$ cat config.mk
export PLATFORM = ihp-sg13g2
export DESIGN_NAME = control_unit
export DESIGN_NICKNAME = d
export VERILOG_FILES = /design/src/rtl/ctrl_pkg.sv /design/src/rtl/control_unit_instr_decoder.sv /design/src/rtl/control_unit.sv
export SDC_FILE = /design/constraint.sdc
export NUM_CORES = 1
export LEC_CHECK = 0
export ABC_CLOCK_PERIOD_IN_PS = 800
export BUFFER_PORTS_ARGS = -buffer_cell sg13g2_buf_2
export CAP_MARGIN = 20
export CORE_AREA = 20 20 83 86
export DETAILED_ROUTE_END_ITERATION = 10
export DIE_AREA = 0 0 103 106
export GPL_ROUTABILITY_DRIVEN = 0
export PLACE_DENSITY = 0.75
export SETUP_SLACK_MARGIN = 0.4
export SLEW_MARGIN = 0
export SYNTH_ARGS = -nofsm -noshare
export SYNTH_HDL_FRONTEND = slang
export SYNTH_SLANG_ARGS = --single-unit
$ cat constraint.sdc
create_clock -name clk -period 0.8 [get_ports clk]
set_input_delay 0.12 -clock clk [delete_from_list [all_inputs] [get_ports clk]]
set_output_delay 0.12 -clock clk [all_outputs]
set_load 0.05 [all_outputs]
$ cat src/rtl/ctrl_pkg.sv
// Shared encodings for the mini crypto processor control unit: opcodes, ALU
// operation codes and FSM states.
package ctrl_pkg;

   localparam logic [3:0] OP_NOP  = 4'h0;
   localparam logic [3:0] OP_LOAD = 4'h1;
   localparam logic [3:0] OP_XOR  = 4'h2;
   localparam logic [3:0] OP_ADD  = 4'h3;
   localparam logic [3:0] OP_ROTL = 4'h4;
   localparam logic [3:0] OP_JMP  = 4'h8;
   localparam logic [3:0] OP_JZ   = 4'h9;
   localparam logic [3:0] OP_JNZ  = 4'hA;
   localparam logic [3:0] OP_HALT = 4'hF;

   localparam logic [2:0] ALU_LOAD = 3'd0;
   localparam logic [2:0] ALU_XOR  = 3'd1;
   localparam logic [2:0] ALU_ADD  = 3'd2;
   localparam logic [2:0] ALU_ROTL = 3'd3;

   typedef enum logic [3:0] {
      ST_IDLE,
      ST_FETCH,
      ST_DECODE,
      ST_EXECUTE,
      ST_WAIT_ALU,
      ST_WRITEBACK,
      ST_ADVANCE,
      ST_BRANCH,
      ST_HALT
   } state_t;

endpackage

$ cat src/rtl/control_unit_instr_decoder.sv
// Combinational opcode classifier: splits an opcode into ALU / branch / halt
// classes and resolves conditional branches against zero_flag.
module instr_decoder
   import ctrl_pkg::*;
(
   input  logic [3:0] opcode,
   input  logic       zero_flag,
   output logic       is_alu,
   output logic       is_branch_taken,
   output logic       is_halt,
   output logic [2:0] alu_op
);

   always_comb begin
      is_alu          = 1'b0;
      is_branch_taken = 1'b0;
      is_halt         = 1'b0;
      alu_op          = ALU_LOAD;
      case (opcode)
         OP_LOAD: begin is_alu = 1'b1; alu_op = ALU_LOAD; end
         OP_XOR:  begin is_alu = 1'b1; alu_op = ALU_XOR;  end
         OP_ADD:  begin is_alu = 1'b1; alu_op = ALU_ADD;  end
         OP_ROTL: begin is_alu = 1'b1; alu_op = ALU_ROTL; end
         OP_JMP:  is_branch_taken = 1'b1;
         OP_JZ:   is_branch_taken = zero_flag;
         OP_JNZ:  is_branch_taken = ~zero_flag;
         OP_HALT: is_halt = 1'b1;
         // NOP and unassigned opcodes fall through as NOP
         default: ;
      endcase
   end

endmodule

$ cat src/rtl/control_unit.sv
// Multi-cycle Moore sequencer around program_counter, one instruction per pass.
// Optional ALU watchdog enabled by defining CTRL_ALU_TIMEOUT_EN.
module control_unit
   import ctrl_pkg::*;
#(
   parameter int ADDR_W      = 4,
   parameter int INSTR_W     = 8,
   parameter int ALU_TIMEOUT = 15
) (
   input  logic               clk,
   input  logic               reset,
   input  logic               start,
   input  logic [ADDR_W-1:0]  pc,
   input  logic [INSTR_W-1:0] instr_data,
   input  logic               zero_flag,
   input  logic               alu_done,
   output logic               pc_enable,
   output logic               jump,
   output logic [ADDR_W-1:0]  jump_addr,
   output logic               alu_start,
   output logic [2:0]         alu_op,
   output logic [ADDR_W-1:0]  operand,
   output logic               reg_we,
   output logic               busy,
   output logic               halted,
   output logic               error
);

   if (ALU_TIMEOUT < 1 || INSTR_W < 4 || ADDR_W > INSTR_W) begin : g_bad_cfg
      $error("control_unit: invalid parameter combination");
   end

   state_t             state_q, state_d;
   logic [INSTR_W-1:0] ir_q, ir_d;
   logic               pc_enable_q, pc_enable_d;
   logic               jump_q, jump_d;
   logic               alu_start_q, alu_start_d;
   logic               reg_we_q, reg_we_d;
   logic               busy_q, busy_d;
   logic               halted_q, halted_d;

   logic               dec_is_alu, dec_is_branch, dec_is_halt;
   logic [2:0]         dec_alu_op;

`ifdef CTRL_ALU_TIMEOUT_EN
   localparam int unsigned CNT_W = $clog2(ALU_TIMEOUT + 1);
   logic [CNT_W-1:0]   cnt_q, cnt_d;
   logic               error_q, error_d;
`endif

   // pc is consumed by program_counter and the ROM; the controller only needs the fetched word
   logic unused_pc;
   assign unused_pc = ^pc;

   instr_decoder u_decoder (
      .opcode          (ir_q[INSTR_W-1 -: 4]),
      .zero_flag       (zero_flag),
      .is_alu          (dec_is_alu),
      .is_branch_taken (dec_is_branch),
      .is_halt         (dec_is_halt),
      .alu_op          (dec_alu_op)
   );

   always_comb begin
      state_d = state_q;
      ir_d    = ir_q;
`ifdef CTRL_ALU_TIMEOUT_EN
      cnt_d   = cnt_q;
      error_d = error_q;
`endif
      case (state_q)
         ST_IDLE:      if (start) state_d = ST_FETCH;
         ST_FETCH: begin
            ir_d    = instr_data;
            state_d = ST_DECODE;
         end
         ST_DECODE: begin
            if (dec_is_halt)        state_d = ST_HALT;
            else if (dec_is_alu)    state_d = ST_EXECUTE;
            else if (dec_is_branch) state_d = ST_BRANCH;
            else                    state_d = ST_ADVANCE;
         end
         ST_EXECUTE: begin
            state_d = ST_WAIT_ALU;
`ifdef CTRL_ALU_TIMEOUT_EN
            cnt_d   = '0;
`endif
         end
         ST_WAIT_ALU: begin
            // alu_done takes priority over a watchdog expiry in the same cycle
            if (alu_done) begin
               state_d = ST_WRITEBACK;
            end
`ifdef CTRL_ALU_TIMEOUT_EN
            else if (cnt_q == CNT_W'(ALU_TIMEOUT - 1)) begin
               state_d = ST_HALT;
               error_d = 1'b1;
            end else begin
               cnt_d = cnt_q + CNT_W'(1);
            end
`endif
         end
         ST_WRITEBACK, ST_ADVANCE, ST_BRANCH: state_d = ST_FETCH;
         ST_HALT:      state_d = ST_HALT;
         default:      state_d = ST_IDLE;
      endcase

      // Outputs are decoded from the next state so they are registered with it
      pc_enable_d = (state_d == ST_WRITEBACK) || (state_d == ST_ADVANCE);
      jump_d      = (state_d == ST_BRANCH);
      alu_start_d = (state_d == ST_EXECUTE);
      reg_we_d    = (state_d == ST_WRITEBACK);
      busy_d      = (state_d != ST_IDLE) && (state_d != ST_HALT);
      halted_d    = (state_d == ST_HALT);
   end

   always_ff @(posedge clk) begin
      if (reset) begin
         state_q     <= ST_IDLE;
         ir_q        <= '0;
         pc_enable_q <= 1'b0;
         jump_q      <= 1'b0;
         alu_start_q <= 1'b0;
         reg_we_q    <= 1'b0;
         busy_q      <= 1'b0;
         halted_q    <= 1'b0;
`ifdef CTRL_ALU_TIMEOUT_EN
         cnt_q       <= '0;
         error_q     <= 1'b0;
`endif
      end else begin
         state_q     <= state_d;
         ir_q        <= ir_d;
         pc_enable_q <= pc_enable_d;
         jump_q      <= jump_d;
         alu_start_q <= alu_start_d;
         reg_we_q    <= reg_we_d;
         busy_q      <= busy_d;
         halted_q    <= halted_d;
`ifdef CTRL_ALU_TIMEOUT_EN
         cnt_q       <= cnt_d;
         error_q     <= error_d;
`endif
      end
   end

   assign pc_enable = pc_enable_q;
   assign jump      = jump_q;
   assign alu_start = alu_start_q;
   assign reg_we    = reg_we_q;
   assign busy      = busy_q;
   assign halted    = halted_q;
   assign operand   = ir_q[ADDR_W-1:0];
   assign jump_addr = ir_q[ADDR_W-1:0];
   assign alu_op    = dec_alu_op;
`ifdef CTRL_ALU_TIMEOUT_EN
   assign error     = error_q;
`else
   assign error     = 1'b0;
`endif

endmodule

==> results.ini, run 1 <==
[final_layout]
syn_to_final_growth_pct = 69.0
num-nets-final = 198
layout-drive-gt1-share_pct = 50.0
final_cells = 182
antennaDiodeCount = 0

[floorplan]
rows = 16
die_area_sq_um = 10900
core-area_sq_um = 3770
io_pins = 35
die_w_microns = 103
die_y_microns = 106
tap_cells = 0
start_util_pct = 42.7

[sta]
fin_ws_ns = -0.142
period_minus_slack_ns = 0.942
fmax_ghz = 1.06
final.setup.tns_ns = -0.893
slew-limit-headroom_pct = 90.4
finalHoldViolCount = 0
drv_fanout = 0
rsz0062_at_grt = yes
final-setup-viol-count = 13
period_share_pct = 118
fin_skew_ns = 0.0119
slew_viol_final = 0
tightestPinTransition_ns = 0.241
fin_hold_ws_ns = 0.0859

[global_route]
track_usage_pct = 5.10
grt.overflow.total = 0
grt_pass1_vias = 932
grt_pass1_wl_microns = 5840
grt_max_degree = 9
antenna_found_initial = 0

[worst_setup_path]
cp.arrival_ns = 1.02
end_kind = flip-flop
worstPathMaxFanout = 4
worst_setup_path_start_kind = flip-flop
crit_type = flip-flop to flip-flop
worstPathRequired_ns = 0.87

[cts]
postCtsHoldBufs = 0
cts-root-to-sink-buffers = 2
cts_sinks = 17
htreeDepth = 2
clk_latency_ns = 0.20
cts_buffers = 5
tritoncts = done
clock-root-buffer = buf_2
cts.clk_slew.worst_paths_ns = 0.06

[power_and_ir_drop]
clockPowerShare_pct = 11.5
seqPwrFrac_pct = 49.6
peakVddDrop_uv = 11000
swShare_pct = 29.8
power_switching_mw = 0.856
powerDensity_nw_per_um2 = 1060
power.internal_mw = 2.02
leakagePower_nw = 93.5
pwr-share-comb_pct = 38.9
total_power_mw = 2.88

[route]
dr.pass1.iters = 4
vias_per_cell = 4.99
wl_microns = 3760
ant_nets = 0
route.vias.total = 909
drt-initial-drc-count = 49
routedWlPerCell_microns = 20.7
drc = 0

[outcome]
violations = setup timing
status = finished with violations

[hold_path]
hp-class = input pin to flip-flop

[synth]
netlist_instances = 105
yosysSeqAreaShare_pct = 51.7
syn-cell-area_sq_um = 1610
synth-seq-cells = 17
ys.warnings.count = 1
synth_area_per_cell_sq_um = 15.3
synth_cell_type_count = 27

[placed_design]
pre_cts_slack_ns = -0.0197
dp.cells = 156
port-buffer-count = 28
hpwl_microns = 2640

[job]
maxCapViolations = 0

-- cell families after synthesis --
family,synth area share (%)
AND/OR/NAND/NOR,26.2
multiplexers,1.13
buffers and inverters,6.53
flip-flops,51.7
AO/OA/AOI/OAI,12.6
other,0.901
XOR/XNOR,0.901
-- state kept, by name, indices dropped and copies added, names as in the netlist --
name	flops
halted	1
alu_start	1
ir_q	8
busy	1
reg_we	1
jump	1
pc_enable	1
state_q	3
-- worst paths after layout --
path,from,endpoint,slack (ns),cells past startpoint
setup / recovery,ir_q[6],alu_start,-0.14,6
hold / removal,instr_data[7],ir_q[7],0.09,3
setup reg to reg,ir_q[6],alu_start,-0.14,6
hold reg to reg,state_q[0],halted,0.34,2
-- cells in the final DEF, fill, tap and decap left out, types with 2 or more instances in the layout --
| cell type | Yosys | layout |
|---|---|---|
| a21oi_1 | 18 | 8 |
| buf_8 | 0 | 20 |
| inv_1 | 3 | 6 |
| buf_1 | 11 | 22 |
| nor2_2 | 1 | 3 |
| nand4_1 | 4 | 4 |
| and2_1 | 2 | 2 |
| nor3_2 | 0 | 2 |
| nand2b_1 | 2 | 2 |
| nand3_1 | 2 | 2 |
| nor2_1 | 4 | 2 |
| tielo | 1 | 2 |
| nand3b_1 | 2 | 2 |
| a21oi_2 | 0 | 10 |
| buf_2 | 1 | 26 |
| dfrbpq_2 | 0 | 16 |
| tiehi | 1 | 17 |
| nand2_1 | 19 | 11 |
| o21ai_1 | 3 | 3 |
| nor4_2 | 1 | 2 |
| nand2_2 | 1 | 9 |
| or2_1 | 2 | 2 |
-- cell usage after synthesis --
cell	number	share of area (%)
nand4_1	4	2.7
nor2_1	4	1.8
o21ai_1	3	1.7
buf_1	11	5.0
dfrbpq_1	17	52
buf_2	1	0.56
and3_1	1	0.79
nand2b_1	2	1.1
nand3b_1	2	1.6
a21o_1	1	0.79
xnor2_1	1	0.90
a21oi_1	18	10
and2_1	2	1.1
nand2_1	19	8.6
or2_1	2	1.1
nor4_2	1	1.4
nor4_1	1	0.68
mux2_1	1	1.1
nor2b_1	2	1.1
nor3_1	2	1.1
tiehi	1	0.45
inv_1	3	1.0
nand3_1	2	1.1
tielo	1	0.45
nand2_2	1	0.68
or2_2	1	0.68
nor2_2	1	0.68
-- power by group through the flow --
stage               logic, mW  clock network [mW]  registers [mW]
floorplan               0.599                   0            1.49
global placement        0.756                   0            1.42
detailed placement      0.777                   0            1.42
CTS                      1.03               0.343            1.41
global route             1.19               0.382            1.43
finish                   1.12               0.331            1.43
-- per-layer routing --
metal | wire length, microns | share of wire [%] | track usage (%) | up-vias
Metal5 | 0 | 0 | 0 | -
Metal4 | 46 | 1.2 | 0 | 0
Metal3 | 1400 | 37 | 6.39 | 11
Metal2 | 2320 | 62 | 15.4 | 407
Metal1 | - | - | - | 491
-- worst max-delay path, cell delays in order, from the launching register on --
cell and delay, ns:
dfrbpq_2 0.21, buf_2 0.08, or2_2 0.13, or2_1 0.12, nand4_1 0.06, buf_1 0.10, and3_1 0.12
-- metrics by stage --
step           util [%]  cell area, sq um
5_1_grt            72.2              2720
4_1_cts            68.4              2580
6_report           72.2              2720
3_3_place_gp       56.3              2120
3_5_place_dp       56.3              2120
2_1_floorplan         -              1950
-- timing repair --
action,4_1_cts,5_1_grt
setup endpoints to repair,33,33
gates resized for setup,48,13
pin swaps,4,10
setup buffers,12,6
hold endpoints to repair,0,0
-- layout make-up --
class / count / area (sq um)
sequential: 17 / 862
clock inverter: 3 / 16.3
fill: 170 / 1050
clock buffer: 5 / 45.4
inverter: 3 / 16.3
multi-input combinational: 71 / 778
tie: 19 / 138
timing repair buffer: 64 / 867
No activity file was read; power rests on OpenSTA's default activity.
==> run 2: changes to the inputs <==
Settings changed: CELL_PAD_IN_SITES_DETAIL_PLACEMENT set to 0, CELL_PAD_IN_SITES_GLOBAL_PLACEMENT set to 1, CORE_AREA 20 20 83 86 to unset, CORE_MARGIN set to 20, CORE_UTILIZATION set to 34, DIE_AREA 0 0 103 106 to unset, PLACE_DENSITY 0.75 to 0.8.
==> run 2 against run 1 <==
  * The run still ends with setup timing unresolved
  * Die area up 8.5%
  * Critical endpoint is now busy
  * Clock skew down 0.0067 ns
  * Worst hold slack better by 0.0069 ns
  * Via count down 0.11%
  * Global-route usage down 0.59 points
  * Clock power up 2%
  * Power up 0.43%
==> results.ini, run 2 (synthesis results as in run 1) <==
[worst_setup_path]
worst_setup_path_start_kind = flip-flop
cp_cell_sequence = buf_2, nand4_1, buf_2, buf_1, buf_8, a21oi_2, a21oi_1
worstPathMaxFanout = 4  ; unchanged
cpMostUsedCell = buf_2
max_stage_delay_ns = 0.21  ; about the same
slowest_stage = dfrbpq_2
cp.arrival_ns = 1.01  ; about the same
critPathBufInv = 4  ; +2
end_kind = flip-flop
worstPathRequired_ns = 0.88  ; about the same
crit_type = flip-flop to flip-flop
crit_family = buffers and inverters

[final_layout]
largest_register_ffs = 8  ; unchanged
top_register = ir_q
layout-drive-gt1-share_pct = 53.3  ; +3.3 points
final_area_sq_um = 2750  ; +0.93%
num-nets-final = 198  ; unchanged
fin_util_pct = 62.3  ; -9.8 points
syn_to_final_growth_pct = 70.6
antennaDiodeCount = 0  ; unchanged
top_regs = ir_q: 8 flops, state_q: 3 flops
final_common_cell = buf_2
final_cell_mix = buf_2, buf_1, buf_8

[floorplan]
io_pins = 35  ; unchanged
die_w_microns = 109  ; +5.7%
rows = 17  ; +1
tap_cells = 0  ; unchanged
die_y_microns = 109  ; +2.7%
start_util_pct = 36.5  ; -6.2 points
core-area_sq_um = 4410  ; +17%
die_area_sq_um = 11800  ; +8.5%

[cts]
cts_buffers = 5  ; unchanged
htreeDepth = 2  ; unchanged
tritoncts = done
cts.clk_slew.worst_paths_ns = 0.06  ; about the same
cts_sinks = 17  ; unchanged
clock-root-buffer = buf_2
clk_latency_ns = 0.19  ; about the same
postCtsHoldBufs = 0  ; unchanged
cts-root-to-sink-buffers = 2  ; unchanged

[outcome]
status = finished with violations
violations = setup timing

[sta]
period_minus_slack_ns = 0.931  ; -0.0119 ns
rsz0062_at_grt = yes
tightestPinTransition_ns = 0.251  ; +0.0101 ns
drv_fanout = 0  ; unchanged
final-setup-viol-count = 11  ; -2
period_share_pct = 116  ; -1.5 points
slew-limit-headroom_pct = 90.0  ; -0.40 points
fmax_ghz = 1.07  ; +1.3%
slew_viol_final = 0  ; unchanged
finalHoldViolCount = 0  ; unchanged
fin_ws_ns = -0.131  ; +0.0119 ns
fin_skew_ns = 0.00527  ; -0.00667 ns

[route]
route.vias.total = 908  ; -0.11%
ant_nets = 0  ; unchanged
dr.pass1.iters = 4  ; unchanged
drt-initial-drc-count = 24  ; -51%
routedWlPerCell_microns = 20.0  ; -3.4%
wl_microns = 3640  ; -3.4%
drc = 0  ; unchanged
vias_per_cell = 4.99  ; -0.11%

[hold_path]
hp-class = input pin to flip-flop

[global_route]
grt.overflow.total = 0  ; unchanged
grt_max_degree = 9  ; unchanged
grt_pass1_vias = 881  ; -5.5%
track_usage_pct = 4.51  ; -0.59 points
grt_pass1_wl_microns = 5700  ; -2.3%
antenna_found_initial = 0  ; unchanged

[placed_design]
placed_cell_area_sq_um = 2140  ; +0.94%
hpwl_microns = 2550  ; -3.3%
port-buffer-count = 28  ; unchanged

[job]
maxCapViolations = 0  ; unchanged

[power_and_ir_drop]
powerDensity_nw_per_um2 = 1050  ; -0.50%
leakagePower_nw = 131  ; +40%
peakVddDrop_uv = 14600  ; +32%

run 2: cell types whose count changed in the layout (fill, tap and decap cells not counted):
cell,delta
a21oi_1,-4
a21oi_2,+4
buf_1,-1
buf_2,+1
dfrbpq_1,-1
dfrbpq_2,+1
run 2: worst paths after layout:
| kind | cells past startpoint | from | endpoint | slack, ns |
|---|---|---|---|---|
| worst max register to register | 7 | ir_q[6] | busy | -0.13 |
| worst min-delay path | 3 | instr_data[1] | ir_q[1] | 0.09 |
| worst min register to register | 1 | halted | state_q[1] | 0.30 |
| worst max-delay path | 7 | ir_q[6] | busy | -0.13 |
run 2: metal layers:
layer	up-vias	wire [microns]	share of wire, %	GRT usage [%]
Metal1	494	-	-	-
Metal3	27	1330	36	5.65
Metal5	-	0	0	0
Metal4	0	153	4.2	0.121
Metal2	387	2160	59	13.3
run 2: where the power goes:
part	total [mW]	internal [mW]	switching, mW
Clock	0.339	0.135	0.203
Sequential	1.43	1.34	0.0850
Combinational	1.12	0.550	0.571
run 2: what timing repair did:
item	4_1_cts	5_1_grt
gates resized for setup	60	7
endpoints found under the setup margin	33	33
pin swaps	10	5
setup buffers	11	4
run 2: worst register-to-register path: cells and delay by family (launching register included):
kind,cells,stage delay [ns]
compound gates,2,0.12
buf+inv,4,0.38
flops,1,0.21
simple gates,1,0.09
run 2: final cells by class:
class                           count  area, sq um
Fill cell                         222         1660
Timing Repair Buffer               64          869
Sequential cell                    17          864
Multi-Input combinational cell     71          800
Clock buffer                        5         45.4
Inverter                            3         16.3
Tie cell                           19          138
Clock inverter                      3         16.3
run 2: through the flow:
stage               setup slack [ns]  setup TNS, ns  total power, mW  hold slack [ns]  cells
floorplan                    -0.0147        -0.0147             2.09            0.220    122
global route                  -0.177          -1.92             3.03           0.0695    182
CTS                           -0.125         -0.640             2.85           0.0822    178
global placement           -0.000783      -0.000783             2.19            0.258    159
detailed placement           -0.0334        -0.0539             2.21            0.269    159
finish                        -0.131          -1.03             2.89           0.0928    182
==> run 3: changes to the inputs <==
Settings changed: ABC_AREA set to 1, PLACE_DENSITY 0.8 to 0.81.
==> run 3 against run 2 <==
  * The flow still finishes with violations (setup timing)
  * Clock-buffer cell count is the same
  * Clock skew about the same
  * Combinational power increased by 31%
  * Sequential share of layout area is 1.9 points higher
  * Non-clock buffer count down 6
  * Cell area shrank 6.3%
  * Worst setup slack better by 0.0057 ns
  * Sequential power grew 6%
  * Worst hold slack better by 0.019 ns
  * Utilization shrank 4.8 points
  * Largest power group unchanged
==> results.ini, run 3 <==
[outcome]
status = finished with violations
violations = setup timing

[cts]
postCtsHoldBufs = 0  ; unchanged
cts_buffers = 5  ; unchanged
tritoncts = done
clk_latency_ns = 0.19  ; about the same
cts-root-to-sink-buffers = 2  ; unchanged
htreeDepth = 2  ; unchanged
cts_sinks = 17  ; unchanged
cts.clk_slew.worst_paths_ns = 0.04  ; -0.02 ns
clock-root-buffer = buf_4

[power_and_ir_drop]
clockPowerShare_pct = 13.2  ; +1.5 points
seqPwrFrac_pct = 44.1  ; -5.3 points
leakagePower_nw = 139  ; +6.5%
pwr-share-comb_pct = 42.7  ; +3.9 points
power_switching_mw = 1.11  ; +29%
swShare_pct = 32.3  ; +2.5 points
power.internal_mw = 2.33  ; +15%
peakVddDrop_uv = 11200  ; -23%
powerDensity_nw_per_um2 = 1340  ; +27%
total_power_mw = 3.45  ; +19%

[sta]
drv_fanout = 0  ; unchanged
slew_viol_final = 0  ; unchanged
finalHoldViolCount = 0  ; unchanged
fmax_ghz = 1.08  ; +0.61%
fin_ws_ns = -0.125  ; +0.00565 ns
period_minus_slack_ns = 0.925  ; -0.00565 ns
final-setup-viol-count = 18  ; +7
rsz0062_at_grt = yes
period_share_pct = 116  ; -0.71 points
slew-limit-headroom_pct = 93.5  ; +3.6 points
tightestPinTransition_ns = 0.162  ; -0.0894 ns
fin_skew_ns = 0.00497  ; -0.000301 ns

[final_layout]
top_regs = ir_q: 8 flops, state_q: 3 flops
layout-drive-gt1-share_pct = 44.1  ; -9.1 points
antennaDiodeCount = 0  ; unchanged
final_common_cell = buf_1
final_area_sq_um = 2570  ; -6.3%
top_register = ir_q
fillCellCount = 250  ; +13%
num-nets-final = 204  ; +3.0%
largest_register_ffs = 8  ; unchanged
syn_to_final_growth_pct = 55.4
final_cell_mix = buf_1, inv_1, tiehi

[worst_setup_path]
reg2reg_depth = 6  ; -1
worstPathRequired_ns = 0.68  ; -0.20 ns
rr_endpoint = jump
cp_cell_sequence = inv_4, buf_1, nand3_1, o21ai_1, buf_4
end_kind = output pin
cp.arrival_ns = 0.80  ; -0.21 ns
regToRegStartpoint = halted
crit_type = flip-flop to output pin
worstPathMaxFanout = 5  ; +1
max_stage_delay_ns = 0.19  ; -0.02 ns
slowest_stage = dfrbpq_2
rrSetupSlack_ns = -0.11  ; +0.02 ns
worst_setup_path_start_kind = flip-flop

[synth]
yosysSeqAreaShare_pct = 50.3  ; -1.4 points
synth_area_per_cell_sq_um = 14.0  ; -8.5%
syn-cell-area_sq_um = 1660  ; +2.8%
synth_top_cells_by_area = dfrbpq_1, nand2_1, o21ai_1
synth.top_cell.area_share_pct = 50.3  ; -1.4 points
synth_top_cell_by_area = dfrbpq_1
ys.flop_type = dfrbpq_1
synth-seq-cells = 17  ; unchanged
synth_common_cells = dfrbpq_1, inv_1, nand2_1
synth_cell_type_count = 21  ; -22%
ys.warnings.count = 1  ; unchanged
synth_most_common_cell = dfrbpq_1
netlist_instances = 118  ; +12%

[floorplan]
io_pins = 35  ; unchanged
tap_cells = 0  ; unchanged
core-area_sq_um = 4470  ; +1.4%
rows = 17  ; unchanged
die_w_microns = 110  ; +0.88%
die_y_microns = 110  ; +0.88%
die_area_sq_um = 12100  ; +1.8%
start_util_pct = 37.0  ; +0.51 points

[placed_design]
placed_cell_area_sq_um = 2070  ; -3.5%
port-buffer-count = 28  ; unchanged
hpwl_microns = 2410  ; -5.5%
pre_cts_slack_ns = -0.0510  ; -0.0176 ns

[route]
ant_nets = 0  ; unchanged
dr.pass1.iters = 4  ; unchanged
wl_microns = 3230  ; -11%
wl_metal3_microns = 1210  ; -9.0%
drt-initial-drc-count = 40  ; +67%
route.vias.total = 856  ; -5.7%
vias_per_cell = 4.55  ; -8.7%
metal2Wirelength_microns = 1970  ; -8.7%
wl_metal4_microns = 53  ; -65%
drc = 0  ; unchanged
routedWlPerCell_microns = 17.2  ; -14%

[global_route]
grt_pass1_wl_microns = 5000  ; -12%
grt_max_degree = 9  ; unchanged
antenna_found_initial = 0  ; unchanged
track_usage_pct = 3.89  ; -0.62 points
grt.overflow.total = 0  ; unchanged
grt_pass1_vias = 875  ; -0.68%

[job]
maxCapViolations = 0  ; unchanged

[hold_path]
min_to = state_q[0]
hp-class = input pin to flip-flop
worstHoldPathCells = 2  ; -1
min_from = reset

-- run 3: cells by family (layout without fill, tap and decap cells) --
group / after synthesis / after routing / synth area share (%)
AOI/OAI and AO/OA: 21 / 21 / 11.6
DFF: 17 / 17 / 50.3
other: 2 / 19 / 0.876
buffers and inverters: 31 / 84 / 12.7
and+or+nand+nor: 47 / 47 / 24.5
-- run 3: worst max path at each step --
stage / start / end / cells past startpoint
floorplan: halted / busy / 7
global placement: state_q[2] / ir_q[5] / 5
global route: ir_q[6] / alu_op[0] / 5
detailed placement: state_q[2] / ir_q[4] / 5
finish: ir_q[7] / alu_op[1] / 5
CTS: ir_q[5] / alu_op[1] / 4
-- run 3: area by class of cell --
class	count	area [sq um]	share of cell area (%)
multi-input cells	68	664	25.8
clock buffers	5	72.6	2.82
flip-flops and latches	17	858	33.3
clock inverters	3	16.3	0.634
repair buffers	58	717	27.8
tie cells	19	138	5.36
inverters	18	109	4.23
-- run 3: power groups by stage --
| stage | registers (mW) | clock network (mW) | logic (mW) |
|---|---|---|---|
| final | 1.52 | 0.456 | 1.47 |
| after floorplan | 1.57 | 0 | 0.885 |
| after detailed placement | 1.50 | 0 | 1.05 |
| after global placement | 1.49 | 0 | 1.03 |
| after global routing | 1.53 | 0.510 | 1.57 |
| after CTS | 1.52 | 0.480 | 1.37 |
-- run 3: critical path: cells and delay by family, from the launching register on --
kind	cells	cell delay, ns
simple gates	1	0.11
flops	1	0.19
buf+inv	3	0.26
compound gates	1	0.07
-- run 3: timing repair --
action,in CTS,in global routing
resized for setup,42,15
endpoints found under the setup margin,33,33
setup buffers,9,5
gates cloned,0,0
pin swaps,5,11
-- run 3: stage by stage --
stage	hold slack (ns)	setup TNS (ns)	instances	util [%]
6_report	0.111	-1.32	188	57.6
5_1_grt	0.100	-2.38	188	57.6
4_1_cts	0.0861	-0.766	183	55.5
3_5_place_dp	0.288	-0.234	166	46.3
3_3_place_gp	0.284	-0.133	166	46.3
2_1_floorplan	0.176	-0.138	135	-
-- run 3: per-layer routing --
layer   share of wire, %  GRT usage, %
Metal2                61          10.7
Metal3                37          5.55
Metal4               1.6             0
Metal5                 0             0
